===== src/rtl/bitcell_array_ctrl.sv =====
// bitcell_array_ctrl
//   Sequencer that owns the bitcell array interface. It accepts single-word
//   read/write requests over a valid/ready handshake. Each request walks
//   through SETUP -> STROBE -> (HOLD on writes) -> RESP. Every array-facing
//   signal and every response signal comes straight from a flop, so the
//   array never sees glitches.
//
// Ports
//   clk, rst              clock, asynchronous active-high reset
//   req_valid/req_ready   request handshake
//   req_we/addr/wdata     request: 1 = write, word row, write data
//   rsp_valid/rsp_rdata   one-cycle completion pulse and captured read data
//   cell_sel              one-hot row select to the array
//   cell_rw               shared read/write strobe (1 = write)
//   cell_data             shared column write data
//   cell_out              wired-OR of the column outputs of the selected row
module bitcell_array_ctrl #(
  parameter int ADDR_W   = 2,
  parameter int DATA_W   = 4,
  parameter int WR_PULSE = 1
) (
  input  logic                     clk,
  input  logic                     rst,
  input  logic                     req_valid,
  output logic                     req_ready,
  input  logic                     req_we,
  input  logic [ADDR_W-1:0]        req_addr,
  input  logic [DATA_W-1:0]        req_wdata,
  output logic                     rsp_valid,
  output logic [DATA_W-1:0]        rsp_rdata,
  output logic [(2**ADDR_W)-1:0]   cell_sel,
  output logic                     cell_rw,
  output logic [DATA_W-1:0]        cell_data,
  input  logic [DATA_W-1:0]        cell_out
);

  localparam int ROWS  = 2**ADDR_W;
  // A zero-length write pulse cannot close the latch, so it is stretched to 1.
  localparam int PULSE = (WR_PULSE < 1) ? 1 : WR_PULSE;
  localparam int CNT_W = (PULSE > 1) ? $clog2(PULSE) : 1;

  typedef enum logic [2:0] {
    IDLE,
    SETUP,
    STROBE,
    HOLD,
    RESP
  } state_t;

  state_t              state_q, state_d;
  logic                we_q, we_d;
  logic [ADDR_W-1:0]   addr_q, addr_d;
  logic [DATA_W-1:0]   wdata_q, wdata_d;
  logic [CNT_W-1:0]    cnt_q, cnt_d;

  logic                req_ready_q, req_ready_d;
  logic                rsp_valid_q, rsp_valid_d;
  logic [DATA_W-1:0]   rsp_rdata_q, rsp_rdata_d;
  logic [ROWS-1:0]     cell_sel_q, cell_sel_d;
  logic                cell_rw_q, cell_rw_d;
  logic [DATA_W-1:0]   cell_data_q, cell_data_d;

  // Row decode of the latched address. STROBE is only entered from SETUP,
  // where the address has already been latched.
  logic [ROWS-1:0]     row_hit;

  genvar gi;
  generate
    for (gi = 0; gi < ROWS; gi++) begin : g_row_dec
      assign row_hit[gi] = (addr_q == ADDR_W'(gi));
    end
  endgenerate

  always_comb begin
    state_d     = state_q;
    we_d        = we_q;
    addr_d      = addr_q;
    wdata_d     = wdata_q;
    cnt_d       = cnt_q;
    rsp_rdata_d = rsp_rdata_q;

    case (state_q)
      IDLE: begin
        if (req_valid) begin
          we_d    = req_we;
          addr_d  = req_addr;
          wdata_d = req_wdata;
          state_d = SETUP;
        end
      end
      SETUP: begin
        cnt_d   = CNT_W'(PULSE - 1);
        state_d = STROBE;
      end
      STROBE: begin
        if (we_q) begin
          if (cnt_q == '0) begin
            state_d = HOLD;
          end else begin
            cnt_d = cnt_q - CNT_W'(1);
          end
        end else begin
          // Selected row is driving the columns now; capture on the exit edge.
          rsp_rdata_d = cell_out;
          state_d     = RESP;
        end
      end
      HOLD:    state_d = RESP;
      RESP:    state_d = IDLE;
      default: state_d = IDLE;
    endcase

    // Outputs are decoded from the next state and registered, so every
    // output reflects the state it belongs to with no input-to-output path.
    req_ready_d = (state_d == IDLE);
    rsp_valid_d = (state_d == RESP);
    cell_sel_d  = (state_d == STROBE) ? row_hit : '0;

    cell_rw_d   = 1'b0;
    cell_data_d = '0;
    case (state_d)
      SETUP, STROBE: begin
        cell_rw_d   = we_d;
        cell_data_d = we_d ? wdata_d : '0;
      end
      HOLD: begin
        // Keep write strobe and data stable one cycle after sel drops.
        cell_rw_d   = 1'b1;
        cell_data_d = wdata_d;
      end
      default: begin
        cell_rw_d   = 1'b0;
        cell_data_d = '0;
      end
    endcase
  end

  always_ff @(posedge clk or posedge rst) begin
    if (rst) begin
      state_q     <= IDLE;
      we_q        <= 1'b0;
      addr_q      <= '0;
      wdata_q     <= '0;
      cnt_q       <= '0;
      req_ready_q <= 1'b1;
      rsp_valid_q <= 1'b0;
      rsp_rdata_q <= '0;
      cell_sel_q  <= '0;
      cell_rw_q   <= 1'b0;
      cell_data_q <= '0;
    end else begin
      state_q     <= state_d;
      we_q        <= we_d;
      addr_q      <= addr_d;
      wdata_q     <= wdata_d;
      cnt_q       <= cnt_d;
      req_ready_q <= req_ready_d;
      rsp_valid_q <= rsp_valid_d;
      rsp_rdata_q <= rsp_rdata_d;
      cell_sel_q  <= cell_sel_d;
      cell_rw_q   <= cell_rw_d;
      cell_data_q <= cell_data_d;
    end
  end

  assign req_ready = req_ready_q;
  assign rsp_valid = rsp_valid_q;
  assign rsp_rdata = rsp_rdata_q;
  assign cell_sel  = cell_sel_q;
  assign cell_rw   = cell_rw_q;
  assign cell_data = cell_data_q;

endmodule


===== config.mk =====
export PLATFORM = asap7
export DESIGN_NAME = bitcell_array_ctrl
export DESIGN_NICKNAME = d
export VERILOG_FILES = /design/src/rtl/bitcell_array_ctrl.sv
export SDC_FILE = /design/constraint.sdc
export NUM_CORES = 1
export LEC_CHECK = 0
export ABC_AREA = 0
export BUFFER_PORTS_ARGS = -buffer_cell BUFx2_ASAP7_75t_R
export CORE_UTILIZATION = 45
export CORNER = WC
export DETAILED_ROUTE_END_ITERATION = 12
export PLACE_DENSITY = 0.71
export RECOVER_POWER = 100
export SYNTH_ARGS = -nofsm -noshare
export SYNTH_HDL_FRONTEND = slang
export SYNTH_SLANG_ARGS = --single-unit
export TNS_END_PERCENT = 5

===== constraint.sdc =====
# times in ps, capacitances in fF
create_clock -name clk -period 420 [get_ports clk]
set_input_delay 63 -clock clk [delete_from_list [all_inputs] [get_ports clk]]
set_output_delay 63 -clock clk [all_outputs]
set_load 5 [all_outputs]

==> results of run 1 <==
[path summary, 6_finish.rpt]
| kind | start | to | cells past startpoint |
|---|---|---|---|
| max reg2reg | rsp_valid | cell_data[1] | 3 |
| min | rst | addr_q[1] | 2 |
| min in group clk | req_wdata[2] | wdata_q[2] | 3 |
| max | rsp_valid | rsp_valid | 2 |
| max in group asynchronous | rst | cell_data[0] | 3 |
| min reg2reg | addr_q[1] | cell_sel[0] | 1 |
[layout make-up]
cell class | instances | area, um^2
Timing Repair Buffer | 32 | 2.33
Clock buffer | 4 | 0.394
Multi-Input combinational cell | 50 | 5.60
Fill cell | 186 | 14.8
Sequential cell | 24 | 9.10
Tap cell | 44 | 1.28
Inverter | 23 | 1.01
Tie cell | 24 | 1.05
[layout by cell type (no fill, tap or decap)]
cell	instances
AND3x1	2
NAND2x1	8
OAI21x1	1
BUFx8	1
OA211x2	1
AND4x2	1
DFFASRHQNx1	24
AND2x2	2
OA21x2	7
NAND2x2	4
OR2x4	4
TIEHIx1	24
AO21x1	2
OR4x2	4
NOR2x1	2
INVx1	23
AND4x1	5
BUFx2	35
OR3x1	2
AOI221x1	4
AOI21x1	1
[power groups by stage]
stage	Clock (mW)	Sequential, mW	Combinational [mW]
after global routing	0.0288	0.0917	0.128
after detailed placement	0	0.0920	0.123
after floorplan	0	0.0897	0.109
after CTS	0.0274	0.0905	0.123
after global placement	0	0.0916	0.121
final	0.0272	0.0904	0.122
[critical path, cell delays in order, from the launching register on]
cell         delay, ps
DFFASRHQNx1        134
INVx1               72
BUFx2               63
[routing by layer]
metal  routed length [um]  vias up  part of all wire, %
M7                      0        -                    0
M6                      0        0                    0
M5                     18        0                  6.8
M4                     23       25                  8.7
M3                    130       62                   49
M2                     90      540                   34
M1                      -      412                    -
[per-stage QoR]
step	setup slack, ps	cell area (um^2)	instances	hold WS (ps)
floorplan	123	17.5	126	70.3
global placement	84.4	20.4	197	100
detailed placement	76.3	20.4	197	102
CTS	15.6	20.8	201	10.8
global route	4.07	20.8	201	7.94
finish	14.9	20.8	201	8.70
[kinds of logic after synthesis]
kind of cell	count (synthesis)	synth area share [%]
other	1	0.266
DFF	24	55.3
AOI/OAI and AO/OA	16	12.5
and+or+nand+nor	34	21.5
buffers and inverters	28	10.5
[registers in the layout, indices dropped and copies added (netlist names)]
name / count
wdata_q: 4
state_q: 2
cell_data: 4
rsp_rdata: 4
req_ready: 1
cell_rw: 1
we_q: 1
addr_q: 2
rsp_valid: 1
cell_sel: 4
==> metrics.csv, run 1 <==
stage,metric,value,unit
outcome,status,finished clean,
worst_setup_path,reg2reg setup slack,66,ps
worst_setup_path,"Max FO, Critical Path",7,
yosys,most common library cells after synthesis,"24 x DFFASRHQNx1, 23 x INVx1, 8 x NAND2x1",
pwr,Internal,142,uW
detailed_routing,first-iteration detailed-routing DRC count,7,
global_route,vias in the first global route,1031,
worst_setup_path,Critical Path AT,342,ps
sta,Slew headroom,57.9,%
clocking,worst skew pair latency,72,ps
worst_setup_path,type of origin of the critical path,flop,
pwr,clock share of power,11.3,%
clocking,CTS H-Tree Depth,1,
yosys,post-synth top area share,55.3,%
finish,area grow syn2layout,26.1,%
clocking,hold_buf cts,0,
worst_setup_path,CP Class,flop to primary output,
pwr,VDD IR-drop max,0.00280,V
detailed_routing,drt total wl,263,um
global_route,pin count of the biggest net entering global routing,15,
yosys,Async SR Flop Fraction,100,%
clocking,Inserted Clock Buffers,3,
sta,unrepaired setup endpoints after global routing,false,
finish,Antenna Cells,0,
yosys,sequential area share after synthesis,55.3,%
placement,dpl hpwl,216,um
pwr,Power Density,11500,nW/um^2
die,die height,8.05,um
sta,maximum clock rate,2470,MHz
placement,port buffer count,28,
pwr,LEAKAGE,176,nW
global_route,first-pass GRT wire length,447,um
worst_setup_path,CP Data Required Time,357,ps
yosys,Yosys Warn Count,1,
yosys,Yosys top cell by area,DFFASRHQNx1,
placement,GPL Wtd Cong,0.478,
clocking,Worst-path clk slew,60,ps
yosys,Netlist cell types,23,
global_route,GR Util All Layers,5.33,%
sta,number of setup violations in the final report,0,
sta,Worst Skew,6.40,ps
global_route,routing usage on M3,10.7,%
detailed_routing,DR vias/cell,5.17,
die,Die Wd,8.05,um
sta,fin crit share,96.5,%
pwr,Psw,97.9,uW
die,Initial Util,46.2,%
yosys,Synth Area per Inst,0.160,um^2
detailed_routing,total number of vias,1039,
global_route,global-route M4 utilization,1.57,%
clocking,CTS tree,done,
sta,endpoints failing hold,0,
clocking,deepest clock path buffer count,2,
die,Die Footprint,64.8,um^2
sta,post-layout min period,405,ps
pwr,total power draw,240,uW
clocking,# clock sinks,24,
detailed_routing,antenna-violating nets left,0,
finish,Final Net Count,172,
yosys,"count leader, synth",DFFASRHQNx1,
clocking,post-cts resize count,0,
global_route,GRT overflow,0,
flow_run,max-cap violations,0,
detailed_routing,WL per Instance,1.31,um
pwr,Switching Fraction,40.8,%
pwr,part of the power in registers,37.7,%
die,Ports,29,
die,Core ar.,35.6,um^2
yosys,Post-Synthesis Cells,103,
finish,share of cells above drive strength 1,37.6,%
yosys,ranking of synthesized cells by area,"DFFASRHQNx1 55%, INVx1 6.1%, AOI221x1 5.0%",
clocking,# Post-CTS Setup Buffers,0,
worst_setup_path,Crit. End Element,primary output,
pwr,Comb pwr share,51.0,%
global_route,GRT Max-Usage Layer,M2,
yosys,mapped cell area,16.5,um^2
worst_hold_path,Worst Hold Class,input port to asynchronous set/reset pin,
yosys,ys flop type,DFFASRHQNx1,
clocking,Root Driver,BUFx2,
yosys,"flops & latches, synth",24,
detailed_routing,DRC Markers,0,
sta,slew of the pin with the lowest slew margin,135,ps
die,row count,22,
finish,Layout Utilization,58.3,%
sta,Slew Limit Fails,0,
global_route,M2 Track Usage GR,11.1,%
detailed_routing,Initial DRT Pass Iterations,3,
sta,total negative slack,0,ps
Note: power is estimated with default switching activity, not from simulation.
==> run 2, diff against run 1 <==
--- a/config.mk
+++ b/config.mk
@@ -7,10 +7,11 @@
 export LEC_CHECK = 0
 export ABC_AREA = 0
 export BUFFER_PORTS_ARGS = -buffer_cell BUFx2_ASAP7_75t_R
-export CORE_UTILIZATION = 45
+export CORE_UTILIZATION = 55
 export CORNER = WC
+export CTS_BUF_LIST = BUFx8_ASAP7_75t_R
 export DETAILED_ROUTE_END_ITERATION = 12
-export PLACE_DENSITY = 0.71
+export PLACE_DENSITY = 0.84
 export RECOVER_POWER = 100
 export SYNTH_ARGS = -nofsm -noshare
 export SYNTH_HDL_FRONTEND = slang
==> run 2 against run 1 <==
  * Clock power rose by 22%
  * Clock skew shrank 3.9 ps
  * Critical endpoint unchanged
  * Worst setup slack better by 11 ps
  * Register-to-register slack lost 17 ps
  * Hold slack better by 25 ps
  * Largest cell class unchanged
  * Fmax grew 2.7%
  * Sequential power is 0.8% lower
  * Die area shrank 14%
==> metrics.csv, run 2 (synthesis gave the netlist of run 1 again) <==
stage,metric,value,unit,change
sta,total negative slack,0,ps,unchanged
worst_setup_path,type of origin of the critical path,flop,,
worst_setup_path,CP Class,flop to primary output,,
finish,most frequent cells in the layout,"32 x BUFx2, 24 x DFFASRHQNx1, 24 x TIEHIx1",,
finish,area of the multi-input gates,5.58,um^2,-0.26%
detailed_routing,DRC Markers,0,,unchanged
die,Initial Util,59.4,%,+13 points
flow_run,max-cap violations,0,,unchanged
detailed_routing,first-iteration detailed-routing DRC count,25,,+18
sta,fin crit share,93.9,%,-2.5 points
worst_hold_path,Worst Hold Class,input port to flop,,
detailed_routing,DR vias/cell,5.58,,+7.9%
die,Die Wd,7.47,um,-7.2%
placement,dpl hpwl,211,um,-2.1%
global_route,pin count of the biggest net entering global routing,15,,unchanged
clocking,Worst-path clk slew,22,ps,-37 ps
finish,Final Cell Area,20.7,um^2,-0.28%
global_route,GR Util All Layers,6.05,%,+0.72 points
placement,port buffer count,28,,unchanged
worst_setup_path,Critical Path AT,332,ps,-11 ps
worst_setup_path,"Max FO, Critical Path",11,,+4
sta,unrepaired setup endpoints after global routing,false,,
detailed_routing,Initial DRT Pass Iterations,4,,+1
worst_setup_path,CP startpoint,rsp_valid,,
finish,storage element area,9.10,um^2,unchanged
worst_setup_path,"most used cell, CP",BUFx2,,
die,Ports,29,,unchanged
worst_setup_path,CP max stage cell,DFFASRHQNx1,,
worst_hold_path,min-delay src,req_we,,
placement,Post-DP Area,20.2,um^2,-0.79%
pwr,VDD IR-drop max,0.00678,V,+140%
sta,number of setup violations in the final report,0,,unchanged
finish,"most common cell after layout, fill and taps aside",BUFx2,,
pwr,LEAKAGE,179,nW,+1.8%
clocking,hold_buf cts,0,,unchanged
sta,endpoints failing hold,0,,unchanged
die,row count,19,,-14%
finish,final-layout fill cell count,139,,-25%
worst_setup_path,Crit. End Element,primary output,,
sta,maximum clock rate,2530,MHz,+2.7%
finish,share of cells above drive strength 1,36.5,%,-1.0 points
clocking,# Post-CTS Setup Buffers,0,,unchanged
die,Core ar.,27.7,um^2,-22%
clocking,deepest clock path buffer count,2,,unchanged
outcome,status,finished clean,,
sta,Worst Skew,2.50,ps,-3.90 ps
clocking,CTS tree,done,,
detailed_routing,WL per Instance,1.32,um,+0.85%
clocking,Inserted Clock Buffers,3,,unchanged
sta,Slew headroom,23.7,%,-34 points
clocking,post-cts resize count,0,,unchanged
global_route,GRT overflow,0,,unchanged
clocking,worst skew pair latency,63,ps,-8 ps
finish,Final Net Count,172,,unchanged
finish,Layout Utilization,74.7,%,+16 points
die,Die Footprint,55.8,um^2,-14%
placement,GPL Wtd Cong,0.490,,+2.4%
detailed_routing,total number of vias,1082,,+4.1%
clocking,CTS H-Tree Depth,1,,unchanged
detailed_routing,drt total wl,256,um,-2.7%
detailed_routing,antenna-violating nets left,0,,unchanged
finish,area grow syn2layout,25.8,%,
global_route,first-pass GRT wire length,446,um,-0.22%
global_route,vias in the first global route,1019,,-1.2%
worst_setup_path,CP Data Required Time,357,ps,about the same
sta,Slew Limit Fails,0,,unchanged
sta,post-layout min period,395,ps,-10.5 ps
worst_setup_path,ordered list of cells on the worst path,"BUFx2, INVx1, BUFx2",,
finish,Antenna Cells,0,,unchanged
clocking,# clock sinks,24,,unchanged
worst_setup_path,reg2reg start,rsp_valid,,
clocking,Root Driver,BUFx8,,
pwr,Power Density,11900,nW/um^2,+3.3%
die,die height,7.47,um,-7.2%
sta,slew of the pin with the lowest slew margin,244,ps,+109 ps
worst_setup_path,max incr delay on CP,95,ps,-38 ps
## run 2: stage by stage
step,hold slack [ps],power (mW),setup WS (ps),instances
3_3_place_gp,103,0.212,104,191
4_1_cts,32.6,0.247,27.3,194
2_1_floorplan,70.3,0.199,123,126
5_1_grt,32.1,0.256,13.6,194
3_5_place_dp,103,0.214,98.8,191
6_report,33.3,0.247,25.4,194
## run 2: layer usage
metal  wire length, um  vias to the layer above  global-route usage, %
M3                 126                       68                   11.4
M5                  19                        0                   3.18
M6                   0                        0                      0
M1                   -                      411                      -
M7                   0                        -                      0
M2                  84                      581                   13.3
M4                  25                       22                   2.03
## run 2: final timing paths
kind	to	slack [ps]	depth (start not counted)
min in group asynchronous	cell_rw	38	2
setup / recovery	rsp_valid	25	3
hold reg to reg	cell_sel[0]	105	1
hold / removal	we_q	33	2
setup reg to reg	cell_data[3]	49	3
max in group asynchronous	wdata_q[0]	258	3
## run 2: layout make-up
type                            count  share of cell area (%)
Sequential cell                    24                    43.9
Multi-Input combinational cell     50                    27.0
Timing Repair Buffer               32                    11.3
Tap cell                           38                    5.35
Tie cell                           24                    5.07
Inverter                           23                    4.86
Clock buffer                        3                    2.54
## run 2: report_power, final
| part | total (mW) | internal, mW | leakage [nW] | switching (mW) |
|---|---|---|---|---|
| combinational | 0.124 | 0.0505 | 116 | 0.0735 |
| sequential | 0.0897 | 0.0801 | 53.4 | 0.00953 |
| clock | 0.0332 | 0.0191 | 9.90 | 0.0142 |
| total | 0.247 | 0.150 | 179 | 0.0972 |
## run 2: worst max-delay path: cells and delay by family, from the launching register on
| kind | cells | cell delay, ps |
|---|---|---|
| flops | 1 | 95 |
| buf+inv | 3 | 172 |
==> run 3, diff against run 2 <==
--- a/config.mk
+++ b/config.mk
@@ -7,11 +7,11 @@
 export LEC_CHECK = 0
 export ABC_AREA = 0
 export BUFFER_PORTS_ARGS = -buffer_cell BUFx2_ASAP7_75t_R
-export CORE_UTILIZATION = 55
+export CORE_UTILIZATION = 59
 export CORNER = WC
 export CTS_BUF_LIST = BUFx8_ASAP7_75t_R
 export DETAILED_ROUTE_END_ITERATION = 12
-export PLACE_DENSITY = 0.84
+export PLACE_DENSITY = 0.89
 export RECOVER_POWER = 100
 export SYNTH_ARGS = -nofsm -noshare
 export SYNTH_HDL_FRONTEND = slang
==> run 3 against run 2 <==
  * Combinational power about the same
  * Fmax rose by 3.6%
  * Power up 0.83%
  * Largest power group unchanged
==> metrics.csv, run 3 (synthesis gave the netlist of run 1 again) <==
stage,metric,value,unit,change
sta,maximum clock rate,2630,MHz,+3.6%
finish,Non-Filler Instances,194,,unchanged
worst_setup_path,max incr delay on CP,121,ps,+25 ps
pwr,VDD IR-drop max,0.00583,V,-14%
sta,slew of the pin with the lowest slew margin,134,ps,-110 ps
placement,port buffer count,28,,unchanged
detailed_routing,first-iteration detailed-routing DRC count,34,,+36%
sta,endpoints failing hold,0,,unchanged
die,Ports,29,,unchanged
clocking,Inserted Clock Buffers,3,,unchanged
worst_setup_path,ordered list of cells on the worst path,"INVx1, BUFx2",,
pwr,Psw,99.6,uW,+2.5%
finish,area of the multi-input gates,5.60,um^2,+0.26%
die,row count,19,,unchanged
clocking,Root Driver,BUFx8,,
pwr,part of the power in registers,36.8,%,+0.5 points
finish,area grow syn2layout,25.9,%,about the same
die,Core ar.,26.9,um^2,-3.0%
pwr,Internal,149,uW,-0.26%
worst_hold_path,Worst Hold Class,input port to asynchronous set/reset pin,,
sta,post-layout min period,381,ps,-13.8 ps
sta,total negative slack,0,ps,unchanged
finish,Final Net Count,172,,unchanged
clocking,worst skew pair latency,64,ps,about the same
worst_setup_path,CP max stage cell,DFFASRHQNx1,,
die,Die Wd,7.28,um,-2.5%
clocking,# clock sinks,24,,unchanged
clocking,deepest clock path buffer count,2,,unchanged
die,Initial Util,61.3,%,+1.8 points
clocking,# Post-CTS Setup Buffers,0,,unchanged
worst_setup_path,CP Class,flop to primary output,,
sta,Worst Skew,2.86,ps,+0.352 ps
sta,unrepaired setup endpoints after global routing,false,,
finish,Antenna Cells,0,,unchanged
clocking,hold_buf cts,0,,unchanged
pwr,clock share of power,13.6,%,about the same
worst_setup_path,type of origin of the critical path,flop,,
sta,Slew Limit Fails,0,,unchanged
flow_run,max-cap violations,0,,unchanged
detailed_routing,drt total wl,277,um,+8.2%
detailed_routing,DRT M2 WL,83,um,-1.2%
placement,GPL Wtd Cong,0.507,,+3.4%
finish,storage element area,9.10,um^2,unchanged
finish,"most common cell after layout, fill and taps aside",BUFx2,,
worst_setup_path,"Max FO, Critical Path",7,,-4
detailed_routing,WL M4,26,um,+4.0%
detailed_routing,DRC Markers,0,,unchanged
sta,Slew headroom,58.1,%,+34 points
pwr,Switching Fraction,40.0,%,+0.66 points
finish,share of cells above drive strength 1,37.2,%,+0.64 points
finish,most frequent cells in the layout,"32 x BUFx2, 24 x DFFASRHQNx1, 24 x TIEHIx1",,
global_route,GR Util All Layers,7.08,%,+1.0 points
detailed_routing,DR vias/cell,5.64,,+1.1%
sta,number of setup violations in the final report,0,,unchanged
placement,Post-DP Area,20.2,um^2,about the same
global_route,pin count of the biggest net entering global routing,18,,+3
detailed_routing,total number of vias,1094,,+1.1%
worst_setup_path,Crit. End Element,primary output,,
pwr,Comb pwr share,49.6,%,-0.6 points
worst_setup_path,reg2reg start,rsp_valid,,
placement,dpl hpwl,224,um,+6.0%
die,Die Footprint,53.0,um^2,-5.0%
clocking,Worst-path clk slew,24,ps,about the same
clocking,CTS tree,done,,
global_route,first-pass GRT wire length,467,um,+4.7%
global_route,vias in the first global route,1075,,+5.5%
global_route,GRT overflow,0,,unchanged
worst_setup_path,CP startpoint,rsp_valid,,
pwr,LEAKAGE,180,nW,+0.32%
detailed_routing,routed wl M3,149,um,+18%
clocking,CTS H-Tree Depth,1,,unchanged
outcome,status,finished clean,,
finish,Final Cell Area,20.7,um^2,about the same
detailed_routing,WL per Instance,1.43,um,+8.2%
clocking,post-cts resize count,0,,unchanged
worst_setup_path,CP Data Required Time,357,ps,about the same
sta,fin crit share,90.7,%,-3.3 points
worst_setup_path,Critical Path AT,318,ps,-14 ps
finish,final-layout fill cell count,126,,-9.4%
die,die height,7.28,um,-2.5%
placement,dpl cells,191,,unchanged
pwr,Power Density,12000,nW/um^2,+0.76%
detailed_routing,Initial DRT Pass Iterations,3,,-1
detailed_routing,antenna-violating nets left,0,,unchanged
run 3: changes by cell type in the layout (fill, tap and decap cells not counted):
cell    change
AND4x1      -1
AND4x2      +1
run 3: final timing paths:
kind / end / slack, ps / depth (start not counted)
max in group asynchronous: rsp_rdata[1] / 282 / 3
max reg2reg: cell_data[3] / 75 / 3
min in group clk: wdata_q[0] / 33 / 3
min: cell_sel[0] / 17 / 2
max: rsp_valid / 39 / 2
min reg2reg: rsp_rdata[0] / 107 / 2
run 3: stage by stage:
step / util [%] / hold slack, ps / worst slack (ps) / total power [mW]
after floorplan: - / 70.3 / 123 / 0.199
after global placement: 75.1 / 91.7 / 88.6 / 0.212
after detailed placement: 75.1 / 92.1 / 78.0 / 0.216
after CTS: 77.1 / 18.0 / 41.2 / 0.249
after global routing: 77.1 / 20.0 / 31.4 / 0.257
final: 77.1 / 16.7 / 39.2 / 0.249
run 3: area by class of cell:
| cell class | instances | area share (%) |
|---|---|---|
| clock buffers | 3 | 2.53 |
| flip-flops and latches | 24 | 43.9 |
| inverters | 23 | 4.86 |
| well taps | 38 | 5.35 |
| repair buffers | 32 | 11.3 |
| tie cells | 24 | 5.07 |
| multi-input cells | 50 | 27.0 |
run 3: power by group through the flow:
stage / clock (mW) / combinational, mW / sequential (mW)
finish: 0.0338 / 0.124 / 0.0917
global route: 0.0353 / 0.129 / 0.0928
CTS: 0.0339 / 0.124 / 0.0915
detailed placement: 0 / 0.123 / 0.0925
global placement: 0 / 0.120 / 0.0917
floorplan: 0 / 0.109 / 0.0897
run 3: metal layers:
metal	vias up	global-route usage, %	part of all wire [%]
M2	583	13.6	30
M1	411	-	-
M7	-	0	0
M3	79	15.4	54
M6	0	0	0
M4	21	2.76	9.4
M5	0	2.99	6.1
run 3: worst max-delay path: cells and delay by family, from the launching register on:
| family | cells | cell delay, ps |
|---|---|---|
| buffers and inverters | 2 | 133 |
| flip-flops | 1 | 121 |
